[config.mk]
export PLATFORM = asap7
export DESIGN_NAME = pc_fetch_unit
export DESIGN_NICKNAME = d
export VERILOG_FILES = /design/src/rtl/pc_fetch_unit.sv
export SDC_FILE = /design/constraint.sdc
export NUM_CORES = 1
export LEC_CHECK = 0
export ABC_AREA = 1
export BUFFER_PORTS_ARGS = -buffer_cell BUFx2_ASAP7_75t_R
export CAP_MARGIN = 40
export CELL_PAD_IN_SITES_DETAIL_PLACEMENT = 1
export CELL_PAD_IN_SITES_GLOBAL_PLACEMENT = 1
export CORE_AREA = 1 1 20.3 20.5
export CORNER = BC
export DETAILED_ROUTE_END_ITERATION = 6
export DIE_AREA = 0 0 21.3 21.5
export PLACE_DENSITY_LB_ADDON = 0.1
export SYNTH_ARGS = -nofsm -noshare
export SYNTH_HDL_FRONTEND = slang
export SYNTH_SLANG_ARGS = --single-unit
[constraint.sdc]
# times in ps, capacitances in fF
create_clock -name clk -period 840 [get_ports clk]
set_clock_uncertainty 20 [all_clocks]
set_input_delay 84 -clock clk [delete_from_list [all_inputs] [get_ports clk]]
set_output_delay 84 -clock clk [all_outputs]
set_load 1 [all_outputs]
[src/rtl/pc_fetch_unit.sv]
// PC owner and instruction fetch sequencer for the RV32I core: fetches one word,
// exposes it for a single execute slot, then steps the PC from the controller's selection.
module pc_fetch_unit #(
  parameter logic [31:0] RESET_PC = 32'h0000_0000,
  parameter int          TIMEOUT  = 16,
  parameter logic [31:0] NOP      = 32'h0000_0013
) (
  input  logic        clk,
  input  logic        reset,
  input  logic [1:0]  PCSrc,
  input  logic [31:0] ImmExt,
  input  logic [31:0] ALUResult,
  output logic        imem_req,
  output logic [31:0] imem_addr,
  input  logic [31:0] imem_rdata,
  input  logic        imem_ready,
  output logic [31:0] Instr,
  output logic [31:0] PC,
  output logic [31:0] PCPlus4,
  output logic        instr_valid,
  output logic        misaligned,
  output logic        fetch_err,
  output logic [31:0] bad_addr,
  output logic [31:0] instret
);

  typedef enum logic [1:0] {S_IDLE, S_FETCH, S_EXEC, S_TRAP} state_t;

  localparam logic [7:0] CNT_LAST = 8'(TIMEOUT - 1);

  state_t      r_state, w_next_state;
  logic [31:0] r_pc, r_instr, r_bad, r_instret;
  logic [7:0]  r_cnt;
  logic        r_mis, r_ferr;
  logic [31:0] w_pc4, w_target;
  logic        w_misal, w_timeout;

  assign w_pc4     = r_pc + 32'd4;
  assign w_misal   = |w_target[1:0];
  assign w_timeout = (r_cnt == CNT_LAST);

  // JALR clears bit 0 only; bit 1 survives so a bad target still traps.
  always_comb begin
    w_target = w_pc4;
    case (PCSrc)
      2'b01:   w_target = r_pc + ImmExt;
      2'b10:   w_target = {ALUResult[31:1], 1'b0};
      default: w_target = w_pc4;
    endcase
  end

  always_ff @(posedge clk or negedge reset) begin
    if (!reset) r_state <= S_IDLE;
    else        r_state <= w_next_state;
  end

  always_comb begin
    w_next_state = r_state;
    imem_req     = 1'b0;
    instr_valid  = 1'b0;
    case (r_state)
      S_IDLE:  w_next_state = S_FETCH;
      S_FETCH: begin
        imem_req = 1'b1;
        if (imem_ready)     w_next_state = S_EXEC;
        else if (w_timeout) w_next_state = S_TRAP;
      end
      S_EXEC: begin
        instr_valid  = 1'b1;
        w_next_state = w_misal ? S_TRAP : S_FETCH;
      end
      default: w_next_state = S_TRAP;
    endcase
  end

  always_ff @(posedge clk or negedge reset) begin
    if (!reset) begin
      r_pc      <= RESET_PC;
      r_instr   <= NOP;
      r_cnt     <= 8'd0;
      r_mis     <= 1'b0;
      r_ferr    <= 1'b0;
      r_bad     <= 32'd0;
      r_instret <= 32'd0;
    end else begin
      case (r_state)
        S_FETCH: begin
          if (imem_ready) begin
            r_instr <= imem_rdata;
            r_cnt   <= 8'd0;
          end else if (w_timeout) begin
            r_ferr <= 1'b1;
            r_bad  <= r_pc;
            r_cnt  <= 8'd0;
          end else begin
            r_cnt <= r_cnt + 8'd1;
          end
        end
        S_EXEC: begin
          // Instr only carries a real word during the execute slot.
          r_instr <= NOP;
          if (w_misal) begin
            r_mis <= 1'b1;
            r_bad <= w_target;
          end else begin
            r_pc      <= w_target;
            r_instret <= r_instret + 32'd1;
          end
        end
        default: ;
      endcase
    end
  end

  assign imem_addr  = r_pc;
  assign PC         = r_pc;
  assign PCPlus4    = w_pc4;
  assign Instr      = r_instr;
  assign misaligned = r_mis;
  assign fetch_err  = r_ferr;
  assign bad_addr   = r_bad;
  assign instret    = r_instret;

endmodule

* Word-level counts from Yosys, hierarchy flattened
Cells that the tools add are included.
W data, S select, Z words.
** Cells by class
- Magnitude comparators :: 0
- Shift-type cells :: 0
- Reduce and logical (&&, ||, !) cells :: 8
- $mul :: 0
- Mux-type cells :: 15
- Bitwise gates (word level) :: 2
- Eq/ne operators :: 10
- $add $sub $neg :: 4
- Div/mod/pow operators :: 0
** Operators with widths (count)
- $pmux W32 S2 :: 3
- $mux W32 :: 4
- $add A32 B1 Y32 const B :: 1
- $add A32 B3 Y32 const B :: 1
- $add A32 B32 Y32 :: 1
- $mux W8 :: 2
- $add A8 B1 Y8 const B :: 1
- $eq A8 B4 Y1 const B :: 1
- $ne A2 B2 Y1 const B :: 4
- $mux W2 :: 3
- $pmux W2 S3 :: 1
- $reduce_and A2 Y1 :: 3
- $eq A2 B1 Y1 const B :: 2
- $eq A2 B2 Y1 const B :: 2
- $reduce_and A4 Y1 :: 1
- $ne A3 B3 Y1 const B :: 1
- $reduce_and A3 Y1 :: 1
- $logic_not A2 Y1 :: 1
- $mux W1 :: 2
- $not A1 Y1 :: 2
- $reduce_bool A2 Y1 :: 1
- $reduce_or A2 Y1 :: 1
** Word-level totals
- ROM bits :: 0
- Bits in registers :: 140
- Memories kept :: 0
- Input port bits :: 101
- Logic and storage cells :: 47
- Bits in writable memories :: 0
- Output and inout bits :: 196
- Bits in latches :: 0

* Depth between registers and ports, before layout
Gate-level depths: netlist of run 1.
- Word-level depth :: 5
- Gate-level depth with buffers :: 14
- Depth with buffers taken out :: 14

* Worst setup path after synthesis of run 1
Ideal clock, no wire load.
- Kind :: input -> register
- From :: input ImmExt[0]
- To :: register r_bad[26] (netlist: bad_addr[26])
- Library setup time :: 15.1 ps
- Arrival time :: 276.7 ps
- Path slack :: 528.2 ps
- Path buffers :: 1
- Required time :: 804.9 ps
- Stages on the path :: 12
- Path through :: INVx1 > NOR2x1 > FAx1 > INVx1 > AO22x2 > AOI21x1 > AO21x2 > NAND2x2 > INVx2 > BUFx3 > AO21x1 > OAI21x1
** On the way
- Longest elaborated chain between the ends :: 5
- Elaborated cells on any way between the ends :: 7
- Those cells by class :: 1 x add/sub; 1 x eq/ne; 3 x mux; 2 x reduce/logical
** RTL lines
- from (decl) :: line 11 : input logic [31:0] ImmExt,
- $add A32 B32 Y32 * :: line 46 : 2'b01: w_target = r_pc + ImmExt;
- $pmux W32 S2 * :: line 45 : case (PCSrc)
- $reduce_or A2 Y1 :: line 39 : assign w_misal = |w_target[1:0];
- $ne A2 B2 Y1 (no source line)
- $reduce_and A4 Y1 (no source line)
- to (signal assigned) :: line 93 : r_bad <= r_pc;
- to (signal assigned) :: line 104 : r_bad <= w_target;
- to (decl) :: line 32 : logic [31:0] r_pc, r_instr, r_bad, r_instret;
Every way passes the cells marked *; elsewhere a longest branch is shown, timed or not. The select of a mux whose other input is x is not followed.
A chain may end at the register's enable or synchronous reset.

* Worst setup path in the final report of run 1
- From :: register r_state[0]
- To :: register r_bad[29] (netlist: bad_addr[29])
** On the way
- Longest elaborated chain between the ends :: 3
- Elaborated cells on any way between the ends :: 8
- Those cells by class :: 5 x eq/ne; 1 x mux; 2 x reduce/logical
** RTL lines
- from (decl) :: line 31 : state_t r_state, w_next_state;
- from (signal assigned) :: line 54 : else r_state <= w_next_state;
- $eq A2 B1 Y1 / $eq A2 B2 Y1 (equally long branches) :: line 86 : case (r_state)
- $ne A2 B2 Y1 (no source line) / $reduce_bool A2 Y1 (equally long branches)
- $reduce_and A4 Y1 (no source line)
Several ways; a longest one is shown, not always the timed one.

==> run_results.csv, run 1 <==
group,metric,value,unit
timing,rsz0062_at_grt,"no",
timing,final_max_slew_viol_count,0,
detailed_routing,drc,0,
detailed_routing,drt-pass1-iter-count,4,
global_routing,grt_first_pass_wirelength,6630,µm
timing,period_share,51.5,%
clock_tree,root_buffer,"BUFx4",
detailed_routing,wl_per_cell,2.34,µm
detailed_routing,ant_nets,0,
timing,slew_headroom,51.5,%
timing,hold_viol,0,
run,cap_violations,0,
clock_tree,numCtsBuffers,17,
logic_synthesis,syn-cell-area,165,µm²
critical_path,cp.required,866,ps
pwr,vdd_drop_max,1.45,mV
logic_synthesis,ys_seq_area_share,32.2,%
global_routing,grt_usage,11.4,%
pwr,power_density,2860,nW/µm²
finish,finalNetCount,1803,
logic_synthesis,synth-seq-cells,140,
global_routing,first_global_vias,12353,
clock_tree,post_cts_resized,0,
finish,fillers,2815,
run_status,status,"completed",
critical_path,start_kind,"flip-flop",
logic_synthesis,ys_types,40,
critical_path,crit_arrival,459,ps
clock_tree,clk_pin_slew_worst_paths,12,ps
floorplanning,ios,297,
placed_design,io_buffers,295,
timing,max_freq,2.31,GHz
critical_path,critPathMaxFanout,39,
logic_synthesis,synth.area.top_cells,"DFFASRHQNx1 32%, NOR2x1 9.7%, OAI21x1 7.2%, XOR2x2 6.9%, NAND2x1 6.9%",
finish,area_growth,18.8,%
critical_path,end_kind,"flip-flop",
detailed_routing,vias,12888,
floorplanning,rows,71,
logic_synthesis,synth_warnings,1,
detailed_routing,viasPerCell,6.94,
detailed_routing,first_iter_violations,248,
critical_path,reg2reg_depth,8,
logic_synthesis,avgSynthCellArea,0.124,µm²
global_routing,grt_max_degree,55,
logic_synthesis,synth_cells,1331,
placed_design,hpwlAfterDp,3540,µm
detailed_routing,drt-total-wl,4340,µm
floorplanning,die_w,21.3,µm
logic_synthesis,async_flop_share,100,%
finish,final_common_cell,"BUFx2",
floorplanning,die_h,21.5,µm
clock_tree,clk_latency,63,ps
finish,final_cell_mix,"295 x BUFx2, 207 x INVx1, 183 x NOR2x1, 140 x DFFASRHQNx1, 140 x TIEHIx1",
finish,regArea,53.1,µm²
timing,finalSetupViolCount,0,
clock_tree,max-clock-path-buffers,2,
global_routing,overflow,0,
logic_synthesis,ys.flop_type,"DFFASRHQNx1",
finish,drive_gt1_share,29.5,%
clock_tree,clock-sinks,140,
clock_tree,cts_tree,"done",
hold_path,hold_path_class,"input pin to asynchronous set/reset pin",
critical_path,path_class,"flip-flop to flip-flop",
logic_synthesis,synth.largest_area_cell,"DFFASRHQNx1",
floorplanning,die-area,458,µm²
floorplanning,initial_core_util,44.7,%
clock_tree,cts_max_level,4,
pwr,design_power_total,0.559,mW
finish,multiInputGateArea,94.5,µm²
pwr,power.leakage,118,nW
finish,antennaDiodeCount,0,
logic_synthesis,yosys.area.top_type_share,32.2,%
timing,period_minus_slack,432,ps
clock_tree,cts_setup_buffers,0,
timing,worst_pin_slew,155,ps
floorplanning,core,369,µm²
placed_design,routabilityCongestion,0.589,
clock_tree,holdBufCountCts,0,
timing,fin_tns_setup,0,ps
-- power by group --
group / leakage [nW] / internal, mW / switching, mW / total, mW
Clock: 4.85 / 0.159 / 0.105 / 0.263
Sequential: 15.9 / 0.181 / 0.00305 / 0.184
Combinational: 97.7 / 0.0436 / 0.0681 / 0.112
Total: 118 / 0.383 / 0.176 / 0.559
-- registers in the layout, indices dropped and copies added (netlist names) --
register and flops:
instret 32, r_state 2, Instr 32, fetch_err 1, bad_addr 32, r_cnt 8, PC 32, misaligned 1
-- cell type report --
type / instances / area share [%]
sequential: 140 / 27.1
clock buffer: 24 / 2.39
timing repair buffer: 301 / 11.6
clock inverter: 8 / 0.328
inverter: 217 / 4.95
multi-input combinational: 884 / 48.3
tap: 142 / 2.12
tie: 140 / 3.13
-- per-stage QoR --
step | instances | hold slack (ps) | setup slack, ps | instance area, µm² | utilization, %
after CTS | 1856 | 5.26 | 411 | 196 | 53.1
after detailed placement | 1824 | 17.6 | 376 | 190 | 51.6
after floorplan | 1470 | 16.0 | 528 | 171 | -
after global placement | 1821 | 17.6 | 375 | 189 | 51.4
final | 1856 | 7.07 | 408 | 196 | 53.1
after global routing | 1856 | 4.60 | 388 | 196 | 53.1
-- synthesized netlist by cell type, drive strengths merged, types with 6 or more instances --
library cell  count
OAI22            12
AO21             92
AND4              6
NAND2           132
DFFASRHQN       140
NOR2            192
XNOR2            15
OAI21           102
AND3             37
AND2             49
AOI21            82
AO32             40
OA21             12
INV             217
AOI22            13
NAND3            11
BUF              89
XOR2             71
-- worst max-delay path, stage by stage (launching register included) --
cell,delay (ps)
DFFASRHQNx1,45
INVx1,16
NOR2x1,50
INVx2,58
AO21x2,37
NAND2x2,51
INVx2,72
AO21x1,34
OAI21x1,10
-- cell families (layout without fill, tap and decap cells) --
group	count (synthesis)	count (layout)	share of synthesized area, %
AND/OR/NAND/NOR	439	439	24.7
AO/OA/AOI/OAI	358	358	24.2
buffers and inverters	306	550	10.3
flip-flops	140	140	32.2
XOR/XNOR	86	86	8.38
adder cells (fa/ha/maj)	1	1	0.124
other	1	140	0.0266
-- worst paths after layout --
path,startpoint,endpoint,slack [ps]
worst max-delay path,r_state[0]$_DFFE_PN0P_,bad_addr[29]$_DFFE_PN0P_,408
worst min-delay path,reset,Instr[18]$_DFFE_PN0P_,7
worst max register to register,r_state[0]$_DFFE_PN0P_,bad_addr[29]$_DFFE_PN0P_,408
worst min register to register,fetch_err$_DFFE_PN0P_,fetch_err$_DFFE_PN0P_,18
max in group asynchronous,reset,bad_addr[25]$_DFFE_PN0P_,631
min in group clk,imem_rdata[18],Instr[18]$_DFFE_PN0P_,16
-- layer usage --
metal	GRT usage (%)	share of wire, %	wire, µm
M7	0	0	0
M6	0	0	0
M5	2.79	3.8	165
M4	3.16	8.1	351
M3	24.1	50	2170
M2	25.6	38	1660
No activity file was read; power rests on OpenSTA's default activity.
==> run 2: changes to the inputs <==
--- a/config.mk
+++ b/config.mk
@@ -10,10 +10,10 @@
 export CAP_MARGIN = 40
 export CELL_PAD_IN_SITES_DETAIL_PLACEMENT = 1
 export CELL_PAD_IN_SITES_GLOBAL_PLACEMENT = 1
-export CORE_AREA = 1 1 20.3 20.5
+export CORE_AREA = 1 1 20.7 20.9
 export CORNER = BC
 export DETAILED_ROUTE_END_ITERATION = 6
-export DIE_AREA = 0 0 21.3 21.5
+export DIE_AREA = 0 0 21.7 21.9
 export PLACE_DENSITY_LB_ADDON = 0.1
 export SYNTH_ARGS = -nofsm -noshare
 export SYNTH_HDL_FRONTEND = slang
==> constraint.sdc (replaced) <==
# times in ps, capacitances in fF
create_clock -name clk -period 445 [get_ports clk]
set_clock_uncertainty 20 [all_clocks]
set_input_delay 44.5 -clock clk [delete_from_list [all_inputs] [get_ports clk]]
set_output_delay 44.5 -clock clk [all_outputs]
set_load 1 [all_outputs]
==> run 2 against run 1 <==
Register-to-register slack lost 330 ps; combinational power grew 100%; sequential share of layout area shrank 1.1 points; first-iteration DRC count shrank 26%; setup slack lost 340 ps; clock power grew 87%; critical endpoint is now PCPlus4[31]; largest power group unchanged.
==> run_results.csv, run 2 (synthesized netlist as in run 1, its figures left out) <==
group,metric,value,unit
floorplanning,die_w,21.7,µm
timing,max_freq,2.63,GHz
critical_path,end_kind,"output port",
critical_path,crit_arrival,315,ps
finish,final_common_cell,"BUFx2",
detailed_routing,vias,13547,
clock_tree,post_cts_resized,0,
hold_path,whs_endpoint,"bad_addr[19]$_DFFE_PN0P_",
finish,multiInputGateArea,94.5,µm²
finish,final_cell_mix,"412 x BUFx2, 207 x INVx1, 183 x NOR2x1, 140 x DFFASRHQNx1, 140 x TIEHIx1",
critical_path,critPathMaxFanout,9,
global_routing,use_m4,3.34,%
run,cap_violations,0,
clock_tree,root_buffer,"BUFx4",
hold_path,worstHoldStart,"ALUResult[19]",
finish,final_cells,1979,
global_routing,grt-busiest-layer,"M3",
hold_path,holdPathStages,6,
clock_tree,clk_latency,63,ps
global_routing,grt_max_degree,57,
finish,area_growth,24.0,%
pwr,vdd_drop_max,2.58,mV
floorplanning,ios,297,
detailed_routing,ant_nets,0,
finish,finalNetCount,1922,
clock_tree,max-clock-path-buffers,2,
placed_design,numPlacedInstances,1832,
global_routing,grt_first_pass_wirelength,7200,µm
floorplanning,core,387,µm²
finish,regArea,53.1,µm²
detailed_routing,viasPerCell,6.85,
global_routing,globalRoutem2Util,26.0,%
critical_path,cp_top_family,"simple AND/OR/NAND/NOR gates",
critical_path,rrSetupSlack,80,ps
timing,fin_tns_setup,0,ps
timing,slew_headroom,50.4,%
clock_tree,numCtsBuffers,17,
critical_path,cp.required,381,ps
critical_path,cp_cell_sequence,"NOR2x2 > NAND3x1 > NOR3x1 > NAND3x1 > OAI21x1 > NAND2x1 > BUFx2",
detailed_routing,drc,0,
placed_design,hpwlAfterDp,3570,µm
placed_design,io_buffers,295,
detailed_routing,first_iter_violations,183,
pwr,power_density,5230,nW/µm²
run_status,status,"completed",
timing,rsz0062_at_grt,"no",
timing,finalSetupViolCount,0,
placed_design,placed_area,191,µm²
global_routing,overflow,0,
placed_design,routabilityCongestion,0.595,
timing,hold_viol,0,
finish,drive_gt1_share,34.1,%
clock_tree,cts_max_level,4,
timing,period_minus_slack,380,ps
timing,worst_pin_slew,159,ps
clock_tree,cts_tree,"done",
clock_tree,cts_setup_buffers,0,
critical_path,reg2reg_depth,11,
pwr,design_power_total,1.07,mW
detailed_routing,drt-pass1-iter-count,4,
finish,fin_area,204,µm²
detailed_routing,drt-total-wl,4740,µm
floorplanning,die_h,21.9,µm
finish,fillers,2957,
floorplanning,die-area,475,µm²
critical_path,worstSetupStartpoint,"PC[2]$_DFFE_PN0P_",
critical_path,path_class,"flip-flop to output port",
clock_tree,clock-sinks,140,
critical_path,cpPeakStageDelay,72,ps
critical_path,cpMostUsedCell,"NAND3x1",
critical_path,regToRegEndpoint,"instret[31]$_DFFE_PN0P_",
critical_path,crit_buf_inv,1,
global_routing,grt_util_m3,26.1,%
timing,final_max_slew_viol_count,0,
timing,period_share,85.4,%
global_routing,grt_usage,11.9,%
hold_path,hold_path_class,"input pin to flip-flop",
detailed_routing,wl_per_cell,2.39,µm
critical_path,cp_slowest_cell,"DFFASRHQNx1",
critical_path,crit-reg2reg-launch,"PC[1]$_DFFE_PN0P_",
critical_path,start_kind,"flip-flop",
clock_tree,clk_pin_slew_worst_paths,13,ps
pwr,power.leakage,124,nW
floorplanning,initial_core_util,42.5,%
floorplanning,rows,73,
finish,antennaDiodeCount,0,
global_routing,first_global_vias,12906,
## run 2: changes by cell type in the layout (fill, tap and decap cells not counted), sizes merged
cell,change
INV,-1
BUF,+120
## run 2: worst max-delay path by stage
stage	to	slack, ps	cells after the start
2_1_floorplan	bad_addr[26]$_DFFE_PN0P_	154	12
3_3_place_gp	instret[31]$_DFFE_PN0P_	85	11
6_report	PCPlus4[31]	65	7
3_5_place_dp	instret[14]$_DFFE_PN0P_	83	11
5_1_grt	PCPlus4[29]	55	7
4_1_cts	PCPlus4[29]	67	7
## run 2: worst register-to-register path: stages (launching register included)
cell	delay, ps
DFFASRHQNx1	62
INVx1	38
FAx1	40
INVx1	9
AO22x2	17
AOI21x1	10
INVx2	12
NOR2x2	35
INVx2	45
NOR2x1	24
NAND3x1	14
XOR2x2	25
## run 2: metrics by stage
step	hold slack [ps]	utilization, %	worst slack (ps)
after floorplan	-1.29	-	154
after global placement	17.3	49.0	84.7
after detailed placement	17.4	49.2	82.8
after CTS	0.133	52.7	67.3
after global routing	0.0172	52.7	54.8
final	2.06	52.7	65.1
## run 2: report_power, final
part	internal [mW]	total [mW]	switching, mW
sequential	0.342	0.348	0.00612
clock	0.290	0.492	0.202
combinational	0.0942	0.228	0.134
## run 2: cell type report
class                      count  area share, %
clock buffer                  25           2.24
clock inverter                 7          0.300
inverter                     217           4.74
multi-input combinational    884           46.3
sequential                   140           26.0
tap                          146           2.09
tie                          140           3.00
timing repair buffer         420           15.4
## run 2: what timing repair did
item	CTS	global route
hold endpoints to repair	116	1
hold buffers	114	1
setup endpoints to repair	0	0
## run 2: layer usage
layer | wire (µm) | vias to the layer above | share of wire [%]
M6 | 0 | 0 | 0
M2 | 1780 | 7544 | 38
M1 | - | 5082 | -
M5 | 128 | 0 | 2.7
M4 | 371 | 176 | 7.8
M7 | 0 | - | 0
M3 | 2450 | 745 | 52
